File: config.mk
export PLATFORM = ihp-sg13g2
export DESIGN_NAME = mod997_residue_acc
export DESIGN_NICKNAME = d
export VERILOG_FILES = /design/src/rtl/mod997_pkg.sv /design/src/rtl/mod997_add.sv /design/src/rtl/mod997_residue_acc.sv
export SDC_FILE = /design/constraint.sdc
export NUM_CORES = 1
export LEC_CHECK = 0
export ABC_AREA = 1
export BUFFER_PORTS_ARGS = -buffer_cell sg13g2_buf_1
export CAP_MARGIN = 25
export CORE_MARGIN = 22
export CORE_UTILIZATION = 62
export DETAILED_ROUTE_END_ITERATION = 16
export GPL_TIMING_DRIVEN = 0
export PLACE_DENSITY = 0.92
export REMOVE_ABC_BUFFERS = 1
export SYNTH_ARGS = -nofsm -noshare
export SYNTH_HDL_FRONTEND = slang
export SYNTH_SLANG_ARGS = --single-unit
File: constraint.sdc
create_clock -name clk -period 4.37 [get_ports clk]
set_input_delay 0.874 -clock clk [delete_from_list [all_inputs] [get_ports clk]]
set_output_delay 0.874 -clock clk [all_outputs]
set_load 0.01 [all_outputs]
File: src/rtl/mod997_pkg.sv
// rtl/mod997_pkg.sv - shared mod-997 residue constants and types
package mod997_pkg;

  localparam int MODULUS = 997;
  localparam int RES_W   = 10;

  typedef logic [RES_W-1:0] residue_t;

endpackage

File: src/rtl/mod997_add.sv
// rtl/mod997_add.sv - combinational (a + b) mod 997 for a, b < 997
module mod997_add
  import mod997_pkg::*;
(
  input  logic [RES_W-1:0] a,
  input  logic [RES_W-1:0] b,
  output logic [RES_W-1:0] sum
);

  logic [RES_W:0] raw;

  // Both operands are below the modulus, so one conditional subtract suffices.
  always_comb begin
    raw = {1'b0, a} + {1'b0, b};
    if (raw >= (RES_W+1)'(MODULUS)) begin
      sum = RES_W'(raw - (RES_W+1)'(MODULUS));
    end else begin
      sum = raw[RES_W-1:0];
    end
  end

endmodule

File: src/rtl/mod997_residue_acc.sv
// rtl/mod997_residue_acc.sv - frame accumulator of chunk residues mod 997
// Optional input range check enabled by defining MOD997_ACC_RANGE_CHECK_EN.
module mod997_residue_acc
  import mod997_pkg::*;
#(
  parameter int CNT_W = 7
) (
  input  logic             clk,
  input  logic             rst_n,
  input  logic             in_valid,
  output logic             in_ready,
  input  logic [RES_W-1:0] in_res,
  input  logic             in_last,
  output logic             out_valid,
  input  logic             out_ready,
  output logic [RES_W-1:0] out_res,
  output logic [CNT_W-1:0] out_cnt,
  output logic             out_err
);

  typedef enum logic [1:0] {IDLE, ACC, DONE} state_t;

  state_t           state;
  residue_t         acc;
  logic [CNT_W-1:0] cnt;
  logic             err;

  residue_t         term;
  logic             range_err;
  residue_t         sum;
  residue_t         acc_nxt;
  logic [CNT_W-1:0] cnt_nxt;
  logic             err_nxt;
  logic             cnt_full;
  logic             take;
  logic             give;

`ifdef MOD997_ACC_RANGE_CHECK_EN
  always_comb begin
    range_err = (in_res >= RES_W'(MODULUS));
    term      = range_err ? in_res - RES_W'(MODULUS) : in_res;
  end
`else
  assign range_err = 1'b0;
  assign term      = in_res;
`endif

  mod997_add u_add (
    .a   (acc),
    .b   (term),
    .sum (sum)
  );

  assign in_ready = (state != DONE);
  assign take     = in_valid && in_ready;
  assign give     = out_valid && out_ready;
  assign cnt_full = &cnt;

  // The first term of a frame replaces the accumulator rather than adding to it.
  always_comb begin
    acc_nxt = sum;
    cnt_nxt = cnt_full ? cnt : cnt + CNT_W'(1);
    err_nxt = err | range_err | cnt_full;
    if (state == IDLE) begin
      acc_nxt = term;
      cnt_nxt = CNT_W'(1);
      err_nxt = range_err;
    end
  end

  always_ff @(posedge clk or negedge rst_n) begin
    if (!rst_n) begin
      state     <= IDLE;
      acc       <= '0;
      cnt       <= '0;
      err       <= 1'b0;
      out_valid <= 1'b0;
      out_res   <= '0;
      out_cnt   <= '0;
      out_err   <= 1'b0;
    end else begin
      case (state)
        IDLE, ACC: begin
          if (take) begin
            acc <= acc_nxt;
            cnt <= cnt_nxt;
            err <= err_nxt;
            if (in_last) begin
              state     <= DONE;
              out_valid <= 1'b1;
              out_res   <= acc_nxt;
              out_cnt   <= cnt_nxt;
              out_err   <= err_nxt;
            end else begin
              state <= ACC;
            end
          end
        end
        DONE: begin
          if (give) begin
            state     <= IDLE;
            out_valid <= 1'b0;
          end
        end
        default: state <= IDLE;
      endcase
    end
  end

endmodule
File: ihp-sg13g2_excerpts/config.mk
# Excerpt of ihp-sg13g2/config.mk
# The design's config.mk overrides what is set with ?=.
export DONT_USE_CELLS += \
sg13g2_lgcp_1 \
sg13g2_sighold \
sg13g2_slgcp_1 \
sg13g2_dfrbp_2
export IO_PLACER_V ?= Metal2
export IO_PLACER_H ?= Metal3
export MIN_ROUTING_LAYER    ?= Metal2
export MAX_ROUTING_LAYER    ?= Metal5
File: ihp-sg13g2_excerpts/tech.lef
# Excerpt of ihp-sg13g2/lef/sg13g2_tech.lef
LAYER Metal1
  TYPE ROUTING ;
  DIRECTION HORIZONTAL ;
  PITCH 0.42 ;
  WIDTH 0.16 ;
END Metal1
LAYER Metal2
  TYPE ROUTING ;
  DIRECTION VERTICAL ;
  PITCH 0.48 ;
  WIDTH 0.20 ;
END Metal2
LAYER Metal3
  TYPE ROUTING ;
  DIRECTION HORIZONTAL ;
  PITCH 0.42 ;
  WIDTH 0.20 ;
END Metal3
LAYER Metal4
  TYPE ROUTING ;
  DIRECTION VERTICAL ;
  PITCH 0.48 ;
  WIDTH 0.20 ;
END Metal4
LAYER Metal5
  TYPE ROUTING ;
  DIRECTION HORIZONTAL ;
  PITCH 0.42 ;
  WIDTH 0.20 ;
END Metal5
# Excerpt of ihp-sg13g2/lef/sg13g2_stdcell.lef
SITE CoreSite
  CLASS CORE ;
  SIZE 0.48 BY 3.78 ;
END CoreSite
File: ihp-sg13g2_excerpts/setRC.tcl
# Excerpt of ihp-sg13g2/setRC.tcl
# Resistance in kohm and capacitance in pF, per um of wire. Final timing uses extracted values instead.
set_layer_rc -layer Metal2 -resistance 2.53519E-03 -capacitance 1.69121E-04
set_layer_rc -layer Metal3 -resistance 1.54329E-03 -capacitance 1.82832E-04
set_layer_rc -layer Metal4 -resistance 6.31424E-04 -capacitance 1.66454E-04
set_layer_rc -layer Metal5 -resistance 6.84051E-04 -capacitance 8.57431E-05
set_wire_rc -signal -resistance 2.07259E-03 -capacitance 1.73072E-04
set_wire_rc -clock -resistance 2.48603E-03 -capacitance 1.44812E-04
File: ihp-sg13g2_excerpts/cells.lib
/* Excerpt of the cell library that the flow read, with its values unchanged. Cells: for some kinds
   of gate, the type with the most instances after synthesis of run 1. Some cells of the worst setup
   path after synthesis of run 1 are included. Delay tables are given for some arcs of that path,
   cut to the rows and columns near its slews and loads. Everything else is left out. */
/* ihp-sg13g2/lib/sg13g2_stdcell_typ_1p20V_25C.lib */
library (sg13g2_stdcell_typ_1p20V_25C) {
  delay_model : table_lookup;
  capacitive_load_unit (1,pf);
  leakage_power_unit : "1pW";
  time_unit : "1ns";
  voltage_unit : "1V";
  nom_temperature : 25;
  nom_voltage : 1.2;
  operating_conditions (sg13g2_stdcell_typ_1p20V_25C) {
    process : 1;
    temperature : 25;
    voltage : 1.2;
  }
  lu_table_template (TIMING_DELAY_7x7ds1) {
    variable_1 : input_net_transition;
    variable_2 : total_output_net_capacitance;
  }
  cell (sg13g2_buf_8) {
    area : 23.5872;
    pin (X) {
      direction : "output";
      function : "A";
      max_capacitance : 2.4;
      timing () {
        related_pin : "A";
        timing_sense : positive_unate;
        timing_type : combinational;
        cell_rise (TIMING_DELAY_7x7ds1) {
          index_1 ("0.0186, 0.0966, 0.174");
          index_2 ("0.001, 0.1872");
          values ( \
            "0.0558704, 0.128711", \
            "0.0936785, 0.167695", \
            "0.118276, 0.194256" \
          );
        }
      }
    }
    pin (A) {
      direction : "input";
      capacitance : 0.00856578;
      rise_capacitance : 0.00870885;
      fall_capacitance : 0.00842272;
    }
  }
  cell (sg13g2_dfrbpq_1) {
    area : 48.9888;
    cell_leakage_power : 510.516;
    pin (Q) {
      direction : "output";
      function : "IQ";
      max_capacitance : 0.3;
    }
    pin (CLK) {
      direction : "input";
      capacitance : 0.00276968;
      rise_capacitance : 0.00296935;
      fall_capacitance : 0.00253673;
    }
    pin (D) {
      direction : "input";
      capacitance : 0.00141962;
      rise_capacitance : 0.00140953;
      fall_capacitance : 0.00142972;
    }
    pin (RESET_B) {
      direction : "input";
      capacitance : 0.00508666;
      rise_capacitance : 0.00509659;
      fall_capacitance : 0.00507838;
    }
    ff (IQ,IQN) {
      clear : "RESET_B'";
      clocked_on : "CLK";
      next_state : "D";
    }
  }
  cell (sg13g2_inv_1) {
    area : 5.4432;
    cell_leakage_power : 63.0032;
    pin (Y) {
      direction : "output";
      function : "!(A)";
      max_capacitance : 0.3;
    }
    pin (A) {
      direction : "input";
      capacitance : 0.00286745;
      rise_capacitance : 0.0029192;
      fall_capacitance : 0.00281571;
    }
  }
  cell (sg13g2_nand2_1) {
    area : 7.2576;
    cell_leakage_power : 81.2456;
    pin (Y) {
      direction : "output";
      function : "!(A*B)";
      max_capacitance : 0.3;
      timing () {
        related_pin : "A";
        timing_sense : negative_unate;
        timing_type : combinational;
        cell_fall (TIMING_DELAY_7x7ds1) {
          index_1 ("0.0186, 0.0966, 0.174");
          index_2 ("0.001, 0.0234, 0.039");
          values ( \
            "0.0301493, 0.124142, 0.187883", \
            "0.0529312, 0.165599, 0.230177", \
            "0.0657727, 0.201198, 0.27019" \
          );
        }
      }
    }
    pin (A) {
      direction : "input";
      capacitance : 0.00288593;
      rise_capacitance : 0.00292764;
      fall_capacitance : 0.00284422;
    }
    pin (B) {
      direction : "input";
      capacitance : 0.00297812;
      rise_capacitance : 0.00309603;
      fall_capacitance : 0.0028602;
    }
  }
  cell (sg13g2_nand3_1) {
    area : 9.072;
    pin (Y) {
      direction : "output";
      function : "!(A*B*C)";
      max_capacitance : 0.3;
      timing () {
        related_pin : "A";
        timing_sense : negative_unate;
        timing_type : combinational;
        cell_rise (TIMING_DELAY_7x7ds1) {
          index_1 ("0.0186, 0.0966");
          index_2 ("0.001, 0.0234");
          values ( \
            "0.0256186, 0.0893872", \
            "0.0492942, 0.132368" \
          );
        }
        cell_fall (TIMING_DELAY_7x7ds1) {
          index_1 ("0.0186, 0.0966, 0.174");
          index_2 ("0.001, 0.0234, 0.039");
          values ( \
            "0.0439296, 0.180243, 0.273306", \
            "0.0694206, 0.217081, 0.310674", \
            "0.0856332, 0.252329, 0.347774" \
          );
        }
      }
    }
    pin (A) {
      direction : "input";
      capacitance : 0.00287977;
      rise_capacitance : 0.00291574;
      fall_capacitance : 0.0028438;
    }
    pin (B) {
      direction : "input";
      capacitance : 0.00300949;
      rise_capacitance : 0.00311491;
      fall_capacitance : 0.00290407;
    }
    pin (C) {
      direction : "input";
      capacitance : 0.00297917;
      rise_capacitance : 0.00310025;
      fall_capacitance : 0.00285809;
    }
  }
  cell (sg13g2_nor2_2) {
    area : 10.8864;
    pin (Y) {
      direction : "output";
      function : "!(A+B)";
      max_capacitance : 0.3;
      timing () {
        related_pin : "A";
        timing_sense : negative_unate;
        timing_type : combinational;
        cell_rise (TIMING_DELAY_7x7ds1) {
          index_1 ("0.0186, 0.0966, 0.174");
          index_2 ("0.001, 0.0234");
          values ( \
            "0.0393946, 0.106203", \
            "0.0627281, 0.136898", \
            "0.0745904, 0.16073" \
          );
        }
      }
    }
    pin (A) {
      direction : "input";
      capacitance : 0.00580332;
      rise_capacitance : 0.0057576;
      fall_capacitance : 0.00584904;
    }
    pin (B) {
      direction : "input";
      capacitance : 0.00560432;
      rise_capacitance : 0.00575112;
      fall_capacitance : 0.00545751;
    }
  }
  cell (sg13g2_o21ai_1) {
    area : 9.072;
    cell_leakage_power : 126.64;
    pin (Y) {
      direction : "output";
      function : "!((A1+A2)*B1)";
      max_capacitance : 0.3;
      timing () {
        related_pin : "A1";
        timing_sense : negative_unate;
        timing_type : combinational;
        cell_rise (TIMING_DELAY_7x7ds1) {
          index_1 ("0.0186, 0.0966");
          index_2 ("0.001, 0.0234, 0.039");
          values ( \
            "0.0668415, 0.223627, 0.330984", \
            "0.0953483, 0.256032, 0.363672" \
          );
        }
      }
    }
    pin (A1) {
      direction : "input";
      capacitance : 0.00337155;
      rise_capacitance : 0.00346418;
      fall_capacitance : 0.00327892;
    }
    pin (A2) {
      direction : "input";
      capacitance : 0.0033406;
      rise_capacitance : 0.00352754;
      fall_capacitance : 0.00315366;
    }
    pin (B1) {
      direction : "input";
      capacitance : 0.00320963;
      rise_capacitance : 0.00329962;
      fall_capacitance : 0.00311964;
    }
  }
  cell (sg13g2_xnor2_1) {
    area : 14.5152;
    pin (Y) {
      direction : "output";
      function : "!(A^B)";
      max_capacitance : 0.3;
      timing () {
        related_pin : "B";
        timing_sense : non_unate;
        timing_type : combinational;
        cell_rise (TIMING_DELAY_7x7ds1) {
          index_1 ("0.0186, 0.0966, 0.174");
          index_2 ("0.001, 0.0234");
          values ( \
            "0.04714, 0.18021", \
            "0.0754391, 0.216223", \
            "0.0931871, 0.250497" \
          );
        }
      }
    }
    pin (A) {
      direction : "input";
      capacitance : 0.00562179;
      rise_capacitance : 0.00565498;
      fall_capacitance : 0.0055886;
    }
    pin (B) {
      direction : "input";
      capacitance : 0.00508831;
      rise_capacitance : 0.00510961;
      fall_capacitance : 0.00506701;
    }
  }
}
Use of the excerpt's cells after synthesis of run 1
- cells by type (cell ; number ; area (um2)):
    nand2_1 ; 91 ; 660.4
    o21ai_1 ; 40 ; 362.9
    dfrbpq_1 ; 39 ; 1910.6
    inv_1 ; 33 ; 179.6
    nand3_1 ; 23 ; 208.7
    xnor2_1 ; 6 ; 87.1
    nor2_2 ; 5 ; 54.4
    buf_8 ; 3 ; 70.8
    other types (15) ; 61 ; 647.7
    total ; 301 ; 4182.2

Worst setup path after synthesis of run 1, arc by arc
No wires, ideal clock.
- path kind: input to register
- input arrival: 0.8740 ns
- arcs (cell ; pins ; transitions ; input slew (ns) ; fanout ; load capacitance (pF) ; arc delay (ns)):
    nand2_2 ; A->Y ; rise->fall ; 0.0000 ; 2 ; 0.0090 ; 0.0394
    o21ai_1 ; A1->Y ; fall->rise ; 0.0434 ; 2 ; 0.0081 ; 0.1263
    nand2_1 ; A->Y ; rise->fall ; 0.1172 ; 1 ; 0.0055 ; 0.0802
    nand2_2 ; A->Y ; fall->rise ; 0.0604 ; 2 ; 0.0109 ; 0.0475
    nand2_2 ; A->Y ; rise->fall ; 0.0404 ; 1 ; 0.0055 ; 0.0441
    nand2_2 ; A->Y ; fall->rise ; 0.0405 ; 2 ; 0.0081 ; 0.0370
    nand2_1 ; A->Y ; rise->fall ; 0.0351 ; 1 ; 0.0055 ; 0.0546
    nand2_2 ; A->Y ; fall->rise ; 0.0519 ; 2 ; 0.0081 ; 0.0403
    nand2_1 ; A->Y ; rise->fall ; 0.0351 ; 2 ; 0.0083 ; 0.0671
    nand3_1 ; A->Y ; fall->rise ; 0.0666 ; 2 ; 0.0058 ; 0.0565
    nand2_1 ; A->Y ; rise->fall ; 0.0508 ; 1 ; 0.0051 ; 0.0580
    xnor2_1 ; B->Y ; fall->rise ; 0.0466 ; 2 ; 0.0086 ; 0.1034
    nand2_2 ; A->Y ; rise->fall ; 0.1038 ; 3 ; 0.0119 ; 0.0792
    nor2_2 ; A->Y ; fall->rise ; 0.0613 ; 4 ; 0.0144 ; 0.0947
    nand2_2 ; B->Y ; rise->fall ; 0.0842 ; 3 ; 0.0112 ; 0.0782
    nand2_2 ; A->Y ; fall->rise ; 0.0533 ; 2 ; 0.0116 ; 0.0466
    buf_8 ; A->X ; rise->rise ; 0.0580 ; 10 ; 0.0349 ; 0.0883
    nand2_1 ; A->Y ; rise->fall ; 0.0324 ; 1 ; 0.0028 ; 0.0422
    nand2_1 ; A->Y ; fall->rise ; 0.0418 ; 1 ; 0.0029 ; 0.0350
    nand3_1 ; A->Y ; rise->fall ; 0.0375 ; 2 ; 0.0057 ; 0.0792
    nand3_1 ; A->Y ; fall->rise ; 0.0739 ; 1 ; 0.0029 ; 0.0491
    nand2_1 ; A->Y ; rise->fall ; 0.0416 ; 1 ; 0.0014 ; 0.0388
- arrival time: 2.2597 ns
- data required time: 4.2502 ns
- slack: 1.9905 ns

==> results of run 1 <==
how the worst min path moves through the flow:
stage / from / to / cells past startpoint
after detailed placement: out_cnt[5]$_DFFE_PN0P_ / out_cnt[5]$_DFFE_PN0P_ / 2
after floorplan: acc[8]$_DFFE_PN0P_ / acc[8]$_DFFE_PN0P_ / 2
after global placement: out_cnt[5]$_DFFE_PN0P_ / out_cnt[5]$_DFFE_PN0P_ / 2
final: out_cnt[5]$_DFFE_PN0P_ / out_cnt[5]$_DFFE_PN0P_ / 2
after CTS: out_cnt[5]$_DFFE_PN0P_ / out_cnt[5]$_DFFE_PN0P_ / 2
after global routing: out_res[2]$_DFFE_PN0P_ / out_res[2]$_DFFE_PN0P_ / 2
through the flow:
stage	cells	utilization, %	worst slack [ps]
finish	359	71.3	1610
global route	359	71.3	1390
CTS	359	71.3	1650
detailed placement	349	69.2	1430
global placement	330	67.1	1660
floorplan	296	-	1990
cells in the mapped netlist (2+ instances only):
library cell,n,area (um^2)
xnor2_1,6,87.1
buf_8,3,70.8
nor2_2,5,54.4
buf_1,2,14.5
o21ai_1,40,363
nand2b_2,2,29.0
nand2_1,91,660
a21oi_1,5,45.4
inv_2,3,21.8
nand2_2,14,152
nand2b_1,6,54.4
dfrbpq_1,39,1910
inv_1,33,180
xor2_1,11,160
nor2_1,9,65.3
nor2b_1,2,18.1
nand3_1,23,209
a21o_1,2,25.4
sequential cells by signal, indices dropped and copies added, names as in the netlist:
register / flops
cnt: 7
out_valid: 1
acc: 10
out_err: 1
err: 1
state: 2
out_cnt: 7
out_res: 10
layout by cell type, fill, tap and decap left out:
cell type,count
buf_4,9
dfrbpq_1,39
nand3_1,23
nand2b_2,2
a21o_1,2
mux2_1,1
o21ai_1,40
nor2b_2,1
xnor2_1,6
nand2_1,91
nand3b_1,1
nand2b_1,6
nand2_2,14
and2_1,1
inv_2,3
nor2_1,9
xor2_1,11
nor3_1,1
nor2b_1,2
inv_1,34
a21oi_1,5
nor2_2,5
buf_1,53
layer usage:
| layer | global-route usage [%] | up-vias | wire length (um) |
|---|---|---|---|
| Metal4 | 0.0298 | 2 | 425 |
| Metal3 | 10.1 | 83 | 3300 |
| Metal2 | 20.0 | 916 | 4320 |
| Metal5 | 0 | - | 15 |
| Metal1 | - | 1099 | - |
worst register-to-register path, stage by stage, from the launching register on:
cell and delay, ps:
dfrbpq_1 210, nand2_2 80, o21ai_1 170, nand2_1 100, nand2_2 60, nand2_2 50
nand2_2 50, nand2_1 70, nand2_2 50, nand2_1 80, nand3_1 70, nand2_1 70
xnor2_1 130, nand2_2 90, nor2_2 120, nand2_2 100, nand2_2 60, buf_1 170
nand2_1 110, nand2_1 50, nand2_1 60, nand2_1 60, nand2_1 60, nand2_1 30
kinds of logic (layout without fill, tap and decap cells):
logic type	after synthesis	count (layout)	share of synthesized area [%]
flops	39	39	45.7
mux	1	1	0.434
simple gates	156	156	30.8
buf+inv	41	99	6.85
xor+xnor	17	17	5.90
compound gates	47	47	10.4
final cells by class:
type / count / area (um^2) / share of cell area (%)
Multi-Input combinational cell: 221 / 1980 / 43.0
Inverter: 36 / 201 / 4.36
Timing Repair Buffer: 53 / 385 / 8.33
Sequential cell: 39 / 1910 / 41.4
Clock buffer: 9 / 131 / 2.83
Clock inverter: 1 / 5.44 / 0.118
power by group through the flow:
stage | logic (mW) | registers [mW] | clock network (mW)
2_1_floorplan | 0.389 | 0.692 | 0
3_3_place_gp | 0.501 | 0.686 | 0
3_5_place_dp | 0.546 | 0.689 | 0
4_1_cts | 0.550 | 0.684 | 0.155
5_1_grt | 0.617 | 0.692 | 0.168
6_report | 0.553 | 0.684 | 0.153
==> flow_summary.ini, run 1 <==
[critical_path]
cp_slowest_cell = o21ai_1
cp_common_cell = nand2_1
crit_start = in_res[0]
startpoint_type = primary input
worstPathCellList = buf_1, nand2_2, o21ai_1, nand2_1, nand2_2, nand2_2, nand2_2, nand2_1, nand2_2, nand2_1, nand3_1, nand2_1, xnor2_1, nand2_2, nor2_2, nand2_2, nand2_2, buf_1, nand2_1, nand2_1, nand2_1, nand2_1, nand2_1, nand2_1
slowest_delay_ps = 170
r2r_setup_slack_ps = 2150
cp-endpoint = out_res[7]$_DFFE_PN0P_
crit_family = simple AND/OR/NAND/NOR gates
path_depth = 24
r2r-start = acc[0]$_DFFE_PN0P_
r2r_cells = 23
worst-path-buf-inv = 2
endpoint_kind = flop
r2r_end = out_res[7]$_DFFE_PN0P_
required_ps = 4480
timing_worst_setup_path_type = in -> reg
cp.arrival_ps = 2870
worstPathMaxFanout = 8

[power_and_ir_drop]
p_int_uw = 921
pwr-share-seq_pct = 49.2
pwr-share-comb_pct = 39.8
p_sw_share_pct = 33.7
net-switching-power_uw = 468
power.density_mw_per_mm2 = 301
clkPwrFrac_pct = 11.0
vdd_drop_max_mv = 2.35
power_leakage_nw = 137
power_mw = 1.39

[cts]
cts_made_buffers = 9
cts_hold_buf = 0
clock_path_buffers = 2
path_clk_slew_ps = 40
post_cts_resized = 0
clkLatencyLatePin_ps = 230
clock-root-buffer = buf_4
cts_setup_buffers = 0
htree_levels = 3
cts_tree = done
cts_sinks = 39

[global_routing]
first_global_vias = 2160
antenna_found_initial = 0
grt_max_degree = 9
gr-total-overflow = 0
grt_pass1_wl_mm = 13.0
grt_use_total_pct = 7.21

[floorplan]
die_width_um = 126
die_area_mm2 = 0.0159
taps = 0
coreArea_mm2 = 0.00648
fp.dieH_um = 126
fp-row-count = 21
initial_core_util_pct = 64.6
pin_count = 35

[sta]
tns_ps = 0
final-setup-viol-count = 0
drv_fanout = 0
finalMaxSlewViolations = 0
relSlewSlack_pct = 85.1
worst_pin_slew_ps = 374
grt_setup_unrepaired = no
skew_ps = 3.50
finalCriticalPeriod_ps = 2760
hold_violations = 0
whs_ps = 289
max_freq_mhz = 362
period_share_pct = 63.1

[logic_synthesis]
yosys_register_bits = 39
ys_seq_area_share_pct = 45.7
postSynthAreaPerCell_um2 = 13.9
yosysUniqueCellTypes = 23
ys_warn_count = 1
netlist_instances = 301
synth.cell_area_mm2 = 0.00418
ys.flop_type = dfrbpq_1

[finish]
finalInstanceArea_mm2 = 0.00462
syn_to_final_growth_pct = 10.4
fillers = 329
antenna-diode-count = 0
fin_nets = 375
drive_gt1_share_pct = 9.47

[hold_path]
hold_class = reg -> reg

[detailed_routing]
antenna_left = 0
drt_iter0_markers = 157
vias = 2100
wl_per_cell_um = 22.4
routed_wl_mm = 8.06
drcViolationCount = 0
first_pass_iters = 4
vias_per_cell = 5.85

[place]
gp_congestion = 0.503
place_area_mm2 = 0.00448
hpwl_mm = 6.38
portBuffers = 34

[status]
status = finished clean

[job]
max-cap-violations = 0
No activity file was read; power rests on OpenSTA's default activity.
==> run 2: changes to the inputs <==
- CORE_UTILIZATION: 62 -> 52
- PLACE_DENSITY: 0.92 -> 0.83
- clock period: 4.37 -> 2.4 ns (I/O delays scaled with it)
==> run 2 against run 1 <==
Against the previous run:
- sequential power increased by 81%
- final cell count is 0.56% lower
- non-clock buffer count down 2
- register-to-register slack worse by 1800 ps
- worst setup slack got worse by 1400 ps
- clock power rose by 88%
- via count fell by 0.81%
- global-route usage decreased by 0.73 points
- cell area shrank 0.28%
- combinational power increased by 79%
- largest cell class unchanged
- critical endpoint is now acc[7]$_DFFE_PN0P_
- sequential share of layout area up 0.11 points
==> flow_summary.ini, run 2 (synthesis gave the netlist of run 1 again) <==
[status]
status = finished clean

[finish]
syn_to_final_growth_pct = 10.1
regArea_mm2 = 0.00191
fillers = 446
layout_commonest_cell = nand2_1
multiInputGateArea_mm2 = 0.00198
antenna-diode-count = 0
final_cell_mix = nand2_1, buf_1, o21ai_1, dfrbpq_1, inv_1
reg_top3 = acc (10), out_res (10)
fin_nets = 373
drive_gt1_share_pct = 9.80

[detailed_routing]
vias = 2083
wl_per_cell_um = 22.6
routed_wl_mm = 8.06
first_pass_iters = 4
antenna_left = 0
drcViolationCount = 0
drt_iter0_markers = 131
vias_per_cell = 5.83

[sta]
finalCriticalPeriod_ps = 2220
skew_ps = 5.06
drv_fanout = 0
finalMaxSlewViolations = 0
hold_violations = 0
final-setup-viol-count = 0
max_freq_mhz = 450
setup_slack_ps = 176
period_share_pct = 92.6
relSlewSlack_pct = 84.4
tns_ps = 0
worst_pin_slew_ps = 392
grt_setup_unrepaired = no

[global_routing]
grt_use_total_pct = 6.48
first_global_vias = 2111
grt_max_degree = 9
antenna_found_initial = 0
grt_pass1_wl_mm = 12.8
gr-total-overflow = 0

[place]
gp_congestion = 0.484
portBuffers = 34
hpwl_mm = 6.40
pre_cts_slack_ps = -95.2

[floorplan]
coreArea_mm2 = 0.00776
pin_count = 35
taps = 0
die_width_um = 134
fp.dieH_um = 134
initial_core_util_pct = 53.9
fp-row-count = 23
die_area_mm2 = 0.0179

[cts]
cts_made_buffers = 9
clock_path_buffers = 2
path_clk_slew_ps = 40
cts_tree = done
cts_hold_buf = 0
cts_setup_buffers = 0
clkLatencyLatePin_ps = 230
post_cts_resized = 0
htree_levels = 3
clock-root-buffer = buf_4
cts_sinks = 39

[power_and_ir_drop]
power.density_mw_per_mm2 = 548
vdd_drop_max_mv = 6.21
power_leakage_nw = 213

[critical_path]
required_ps = 2520
cp.arrival_ps = 2340
worstPathMaxFanout = 8
timing_worst_setup_path_type = in -> reg
startpoint_type = primary input
endpoint_kind = flop

[job]
max-cap-violations = 0

[hold_path]
hold_class = reg -> reg
-- run 2: changes by cell type in the layout (fill, tap and decap cells not counted) --
cell / previous run / this run
buf_1: 53 / 50
buf_2: 0 / 1
-- run 2: critical path, stage by stage --
cell     delay (ps)
buf_1            90
nand2_2          70
o21ai_1         140
nand2_1          90
nand2_2          50
nand2_2          50
nand2_2          40
nand2_1          60
nand2_2          50
nand2_1          80
nand3_1          70
nand2_1          80
xnor2_1         130
nand2_2          90
nor2_2          110
nand2_2          90
nand2_2          60
buf_2           140
nand2_1          80
nand2_1          50
nand2_1          60
nand2_1          50
nand2_1          60
nand2_1          40
-- run 2: final cells by class --
cell class	count	share of cell area [%]
Clock buffer	9	2.84
Clock inverter	1	0.118
Inverter	36	4.37
Multi-Input combinational cell	221	43.1
Sequential cell	39	41.5
Timing Repair Buffer	51	8.08
-- run 2: report_power, final --
part	switching, mW	internal (mW)
registers	0.0813	1.16
clock network	0.149	0.139
logic	0.614	0.377
-- run 2: through the flow --
| stage | hold WS [ps] | cells | util (%) | area [um^2] | total power, mW |
|---|---|---|---|---|---|
| after global placement | 278 | 330 | 56.0 | 4340 | 2.17 |
| after floorplan | 280 | 296 | - | 4100 | 1.97 |
| after detailed placement | 281 | 347 | 57.6 | 4470 | 2.24 |
| after CTS | 294 | 357 | 59.3 | 4600 | 2.53 |
| final | 289 | 357 | 59.3 | 4600 | 2.52 |
| after global routing | 307 | 357 | 59.3 | 4600 | 2.68 |
-- run 2: metal layers --
| layer | share of wire, % | global-route usage [%] | vias up | routed length, um |
|---|---|---|---|---|
| Metal5 | 0 | 0 | - | 0 |
| Metal4 | 3.0 | 0 | 0 | 242 |
| Metal3 | 45 | 10.2 | 51 | 3640 |
| Metal2 | 52 | 16.5 | 938 | 4180 |
| Metal1 | - | - | 1094 | - |
-- run 2: final timing paths --
check / startpoint / to / slack, ps / cells after the start
min in group asynchronous: rst_n / out_res[8]$_DFFE_PN0P_ / 550 / 2
max in group asynchronous: rst_n / acc[8]$_DFFE_PN0P_ / 1290 / 4
hold reg to reg: out_cnt[3]$_DFFE_PN0P_ / out_cnt[3]$_DFFE_PN0P_ / 290 / 2
hold / removal: out_cnt[3]$_DFFE_PN0P_ / out_cnt[3]$_DFFE_PN0P_ / 290 / 2
setup reg to reg: acc[0]$_DFFE_PN0P_ / acc[7]$_DFFE_PN0P_ / 300 / 23
setup / recovery: in_res[0] / acc[7]$_DFFE_PN0P_ / 180 / 24
==> run 3: changes to the inputs <==
- CTS_BUF_LIST: default -> sg13g2_buf_4 sg13g2_buf_8 sg13g2_buf_16
- SYNTH_HIERARCHICAL: default -> 1
==> run 3 against run 2 <==
Against the previous run:
- sequential cell count did not move
- core utilization increased by 0.94 points
- clock power fell by 2%
- global-route usage is 0.14 points lower
- sequential share of layout area shrank 0.86 points
- critical endpoint is now out_res[3]$_DFFE_PN0P_
- register-to-register slack barely moved
- final cell count rose by 3.4%
- critical path depth fell by 1
- wire length fell by 4.0%
- combinational power increased by 11%
- die area is 0.40% higher
- via count about the same
==> flow_summary.ini, run 3 <==
[sta]
max_freq_mhz = 445
hold_violations = 0
setup_slack_ps = 153
period_share_pct = 93.6
worst_pin_slew_ps = 368
skew_ps = 4.67
drv_fanout = 0
tns_ps = 0
finalCriticalPeriod_ps = 2250
finalMaxSlewViolations = 0
relSlewSlack_pct = 85.3
final-setup-viol-count = 0
whs_ps = 289

[logic_synthesis]
synth_commonest_cells = nand2_1, inv_1, dfrbpq_1, o21ai_1, a21oi_1
synth.cell_area_mm2 = 0.00421
synthTopCellsByArea = dfrbpq_1, nand2_1, o21ai_1, inv_1, xnor2_1
netlist_instances = 308
synthMostInstantiatedCell = nand2_1
ys_warn_count = 4
ys.flop_type = dfrbpq_1
ys_seq_area_share_pct = 45.4
yosys_register_bits = 39
synth_top_cell_by_area = dfrbpq_1
yosysUniqueCellTypes = 24
postSynthAreaPerCell_um2 = 13.7
synth_top_cell_area_share_pct = 45.4

[critical_path]
r2r_cells = 22
r2r-start = acc[0]$_DFFE_PN0P_
r2r_end = out_res[3]$_DFFE_PN0P_
worstPathMaxFanout = 8
cp-endpoint = out_res[3]$_DFFE_PN0P_
required_ps = 2490
crit_start = in_res[0]
endpoint_kind = flop
cp.arrival_ps = 2340
r2r_setup_slack_ps = 290
timing_worst_setup_path_type = in -> reg
startpoint_type = primary input

[floorplan]
pin_count = 35
fp.dieH_um = 134
coreArea_mm2 = 0.00780
fp-row-count = 23
initial_core_util_pct = 53.9
taps = 0
die_area_mm2 = 0.0179
die_width_um = 134

[power_and_ir_drop]
pwr-share-seq_pct = 47.9
vdd_drop_max_mv = 3.59
p_int_mw = 1.76
power_leakage_nw = 213
net-switching-power_uw = 888
clkPwrFrac_pct = 10.7
pwr-share-comb_pct = 41.4
p_sw_share_pct = 33.5
power.density_mw_per_mm2 = 564

[detailed_routing]
antenna_left = 0
first_pass_iters = 4
vias = 2082
drcViolationCount = 0
drt_iter0_markers = 96
vias_per_cell = 5.64
routed_wl_mm = 7.74
wl_per_cell_um = 21.0

[cts]
cts_made_buffers = 9
clock-root-buffer = buf_4
cts_hold_buf = 0
cts_sinks = 39
clkLatencyLatePin_ps = 230
htree_levels = 3
clock_path_buffers = 2
cts_tree = done
path_clk_slew_ps = 40

[finish]
fin_nets = 385
reg_top3 = acc (10), out_res (10)
final_cell_mix = nand2_1, buf_1, inv_1, dfrbpq_1, o21ai_1
drive_gt1_share_pct = 10.3
fillers = 440
antenna-diode-count = 0
layout_commonest_cell = nand2_1
final_cell_count_no_fill = 369
syn_to_final_growth_pct = 11.8

[global_routing]
antenna_found_initial = 0
grt_use_total_pct = 6.35
gr-total-overflow = 0
grt_pass1_wl_mm = 12.6
grt_max_degree = 9
first_global_vias = 2116

[place]
gp_congestion = 0.505
hpwl_mm = 6.08
pre_cts_slack_ps = -279
placedCellCount = 355
portBuffers = 34

[status]
status = finished clean

[hold_path]
holdPathStages = 2
hold_class = reg -> reg

[job]
max-cap-violations = 0
run 3: cell count changes after synthesis, sizes merged, moves of 2 or more:
| cell | change |
|---|---|
| a21oi | +11 |
| xnor2 | +6 |
| o21ai | -6 |
| nand2b | -3 |
| nand3 | -12 |
| nor2b | +3 |
| nor2 | +3 |
| xor2 | -2 |
| inv | +8 |
| nand4 | +3 |
| nand2 | -5 |
| buf | +3 |
run 3: layout make-up:
| cell class | count | area [um^2] | share of cell area (%) |
|---|---|---|---|
| Inverter | 44 | 247 | 5.25 |
| Clock inverter | 1 | 5.44 | 0.116 |
| Timing Repair Buffer | 59 | 435 | 9.26 |
| Multi-Input combinational cell | 217 | 1970 | 42.0 |
| Sequential cell | 39 | 1910 | 40.6 |
| Clock buffer | 9 | 131 | 2.78 |
run 3: critical path, cell delays in order:
cell      delay, ps
buf_1            90
nand2_2          80
o21ai_1         110
nand2_1          90
nand2_2          50
nand2_2          50
nand2_2          50
nand2_2          60
nand2_2          40
xnor2_1         150
nand2_1         100
nor2_2           80
nor2b_2         120
nor2b_2         130
nand2_2          60
nand2_2          40
buf_4           120
nand3_1         110
nand2b_1         60
inv_1            30
a21oi_1          80
o21ai_1          80
o21ai_1          90
run 3: cell families after synthesis:
family,synth area share [%]
xor gates and xnor gates,7.24
buffers and inverters,8.06
DFF,45.4
and+or+nand+nor,27.9
AOI/OAI and AO/OA,11.3
run 3: repair_timing:
action                                  CTS  global route
resized for setup                         1             5
setup buffers                             0             4
pin swaps                                 0             2
endpoints found under the setup margin    5            20
cloned                                    0             0
run 3: worst min-delay path by stage:
stage | end | startpoint
after floorplan | err$_DFFE_PN0P_ | err$_DFFE_PN0P_
after global placement | out_res[8]$_DFFE_PN0P_ | out_res[8]$_DFFE_PN0P_
after detailed placement | out_res[3]$_DFFE_PN0P_ | out_res[3]$_DFFE_PN0P_
after CTS | out_res[2]$_DFFE_PN0P_ | out_res[2]$_DFFE_PN0P_
after global routing | out_res[3]$_DFFE_PN0P_ | out_res[3]$_DFFE_PN0P_
final | out_res[6]$_DFFE_PN0P_ | out_res[6]$_DFFE_PN0P_
run 3: metal layers:
layer   vias up  track usage, %  share of wire (%)  wire [um]
Metal1     1111               -                  -          -
Metal2      933            15.7                 51       3980
Metal3       38            10.2                 45       3510
Metal4        0           0.266                3.3        254
Metal5        -               0                  0          0
run 3: power groups by stage:
stage	sequential, mW	clock [mW]	combinational [mW]
2_1_floorplan	1.29	0	0.752
3_3_place_gp	1.28	0	0.956
3_5_place_dp	1.28	0	1.04
4_1_cts	1.27	0.292	1.05
5_1_grt	1.29	0.317	1.24
6_report	1.27	0.282	1.10
run 3: through the flow:
stage / util (%) / area (um^2) / total power [mW]
finish: 60.3 / 4700 / 2.65
global route: 60.3 / 4700 / 2.85
global placement: 55.9 / 4360 / 2.24
floorplan: - / 4120 / 2.04
CTS: 59.6 / 4650 / 2.61
detailed placement: 57.8 / 4510 / 2.32
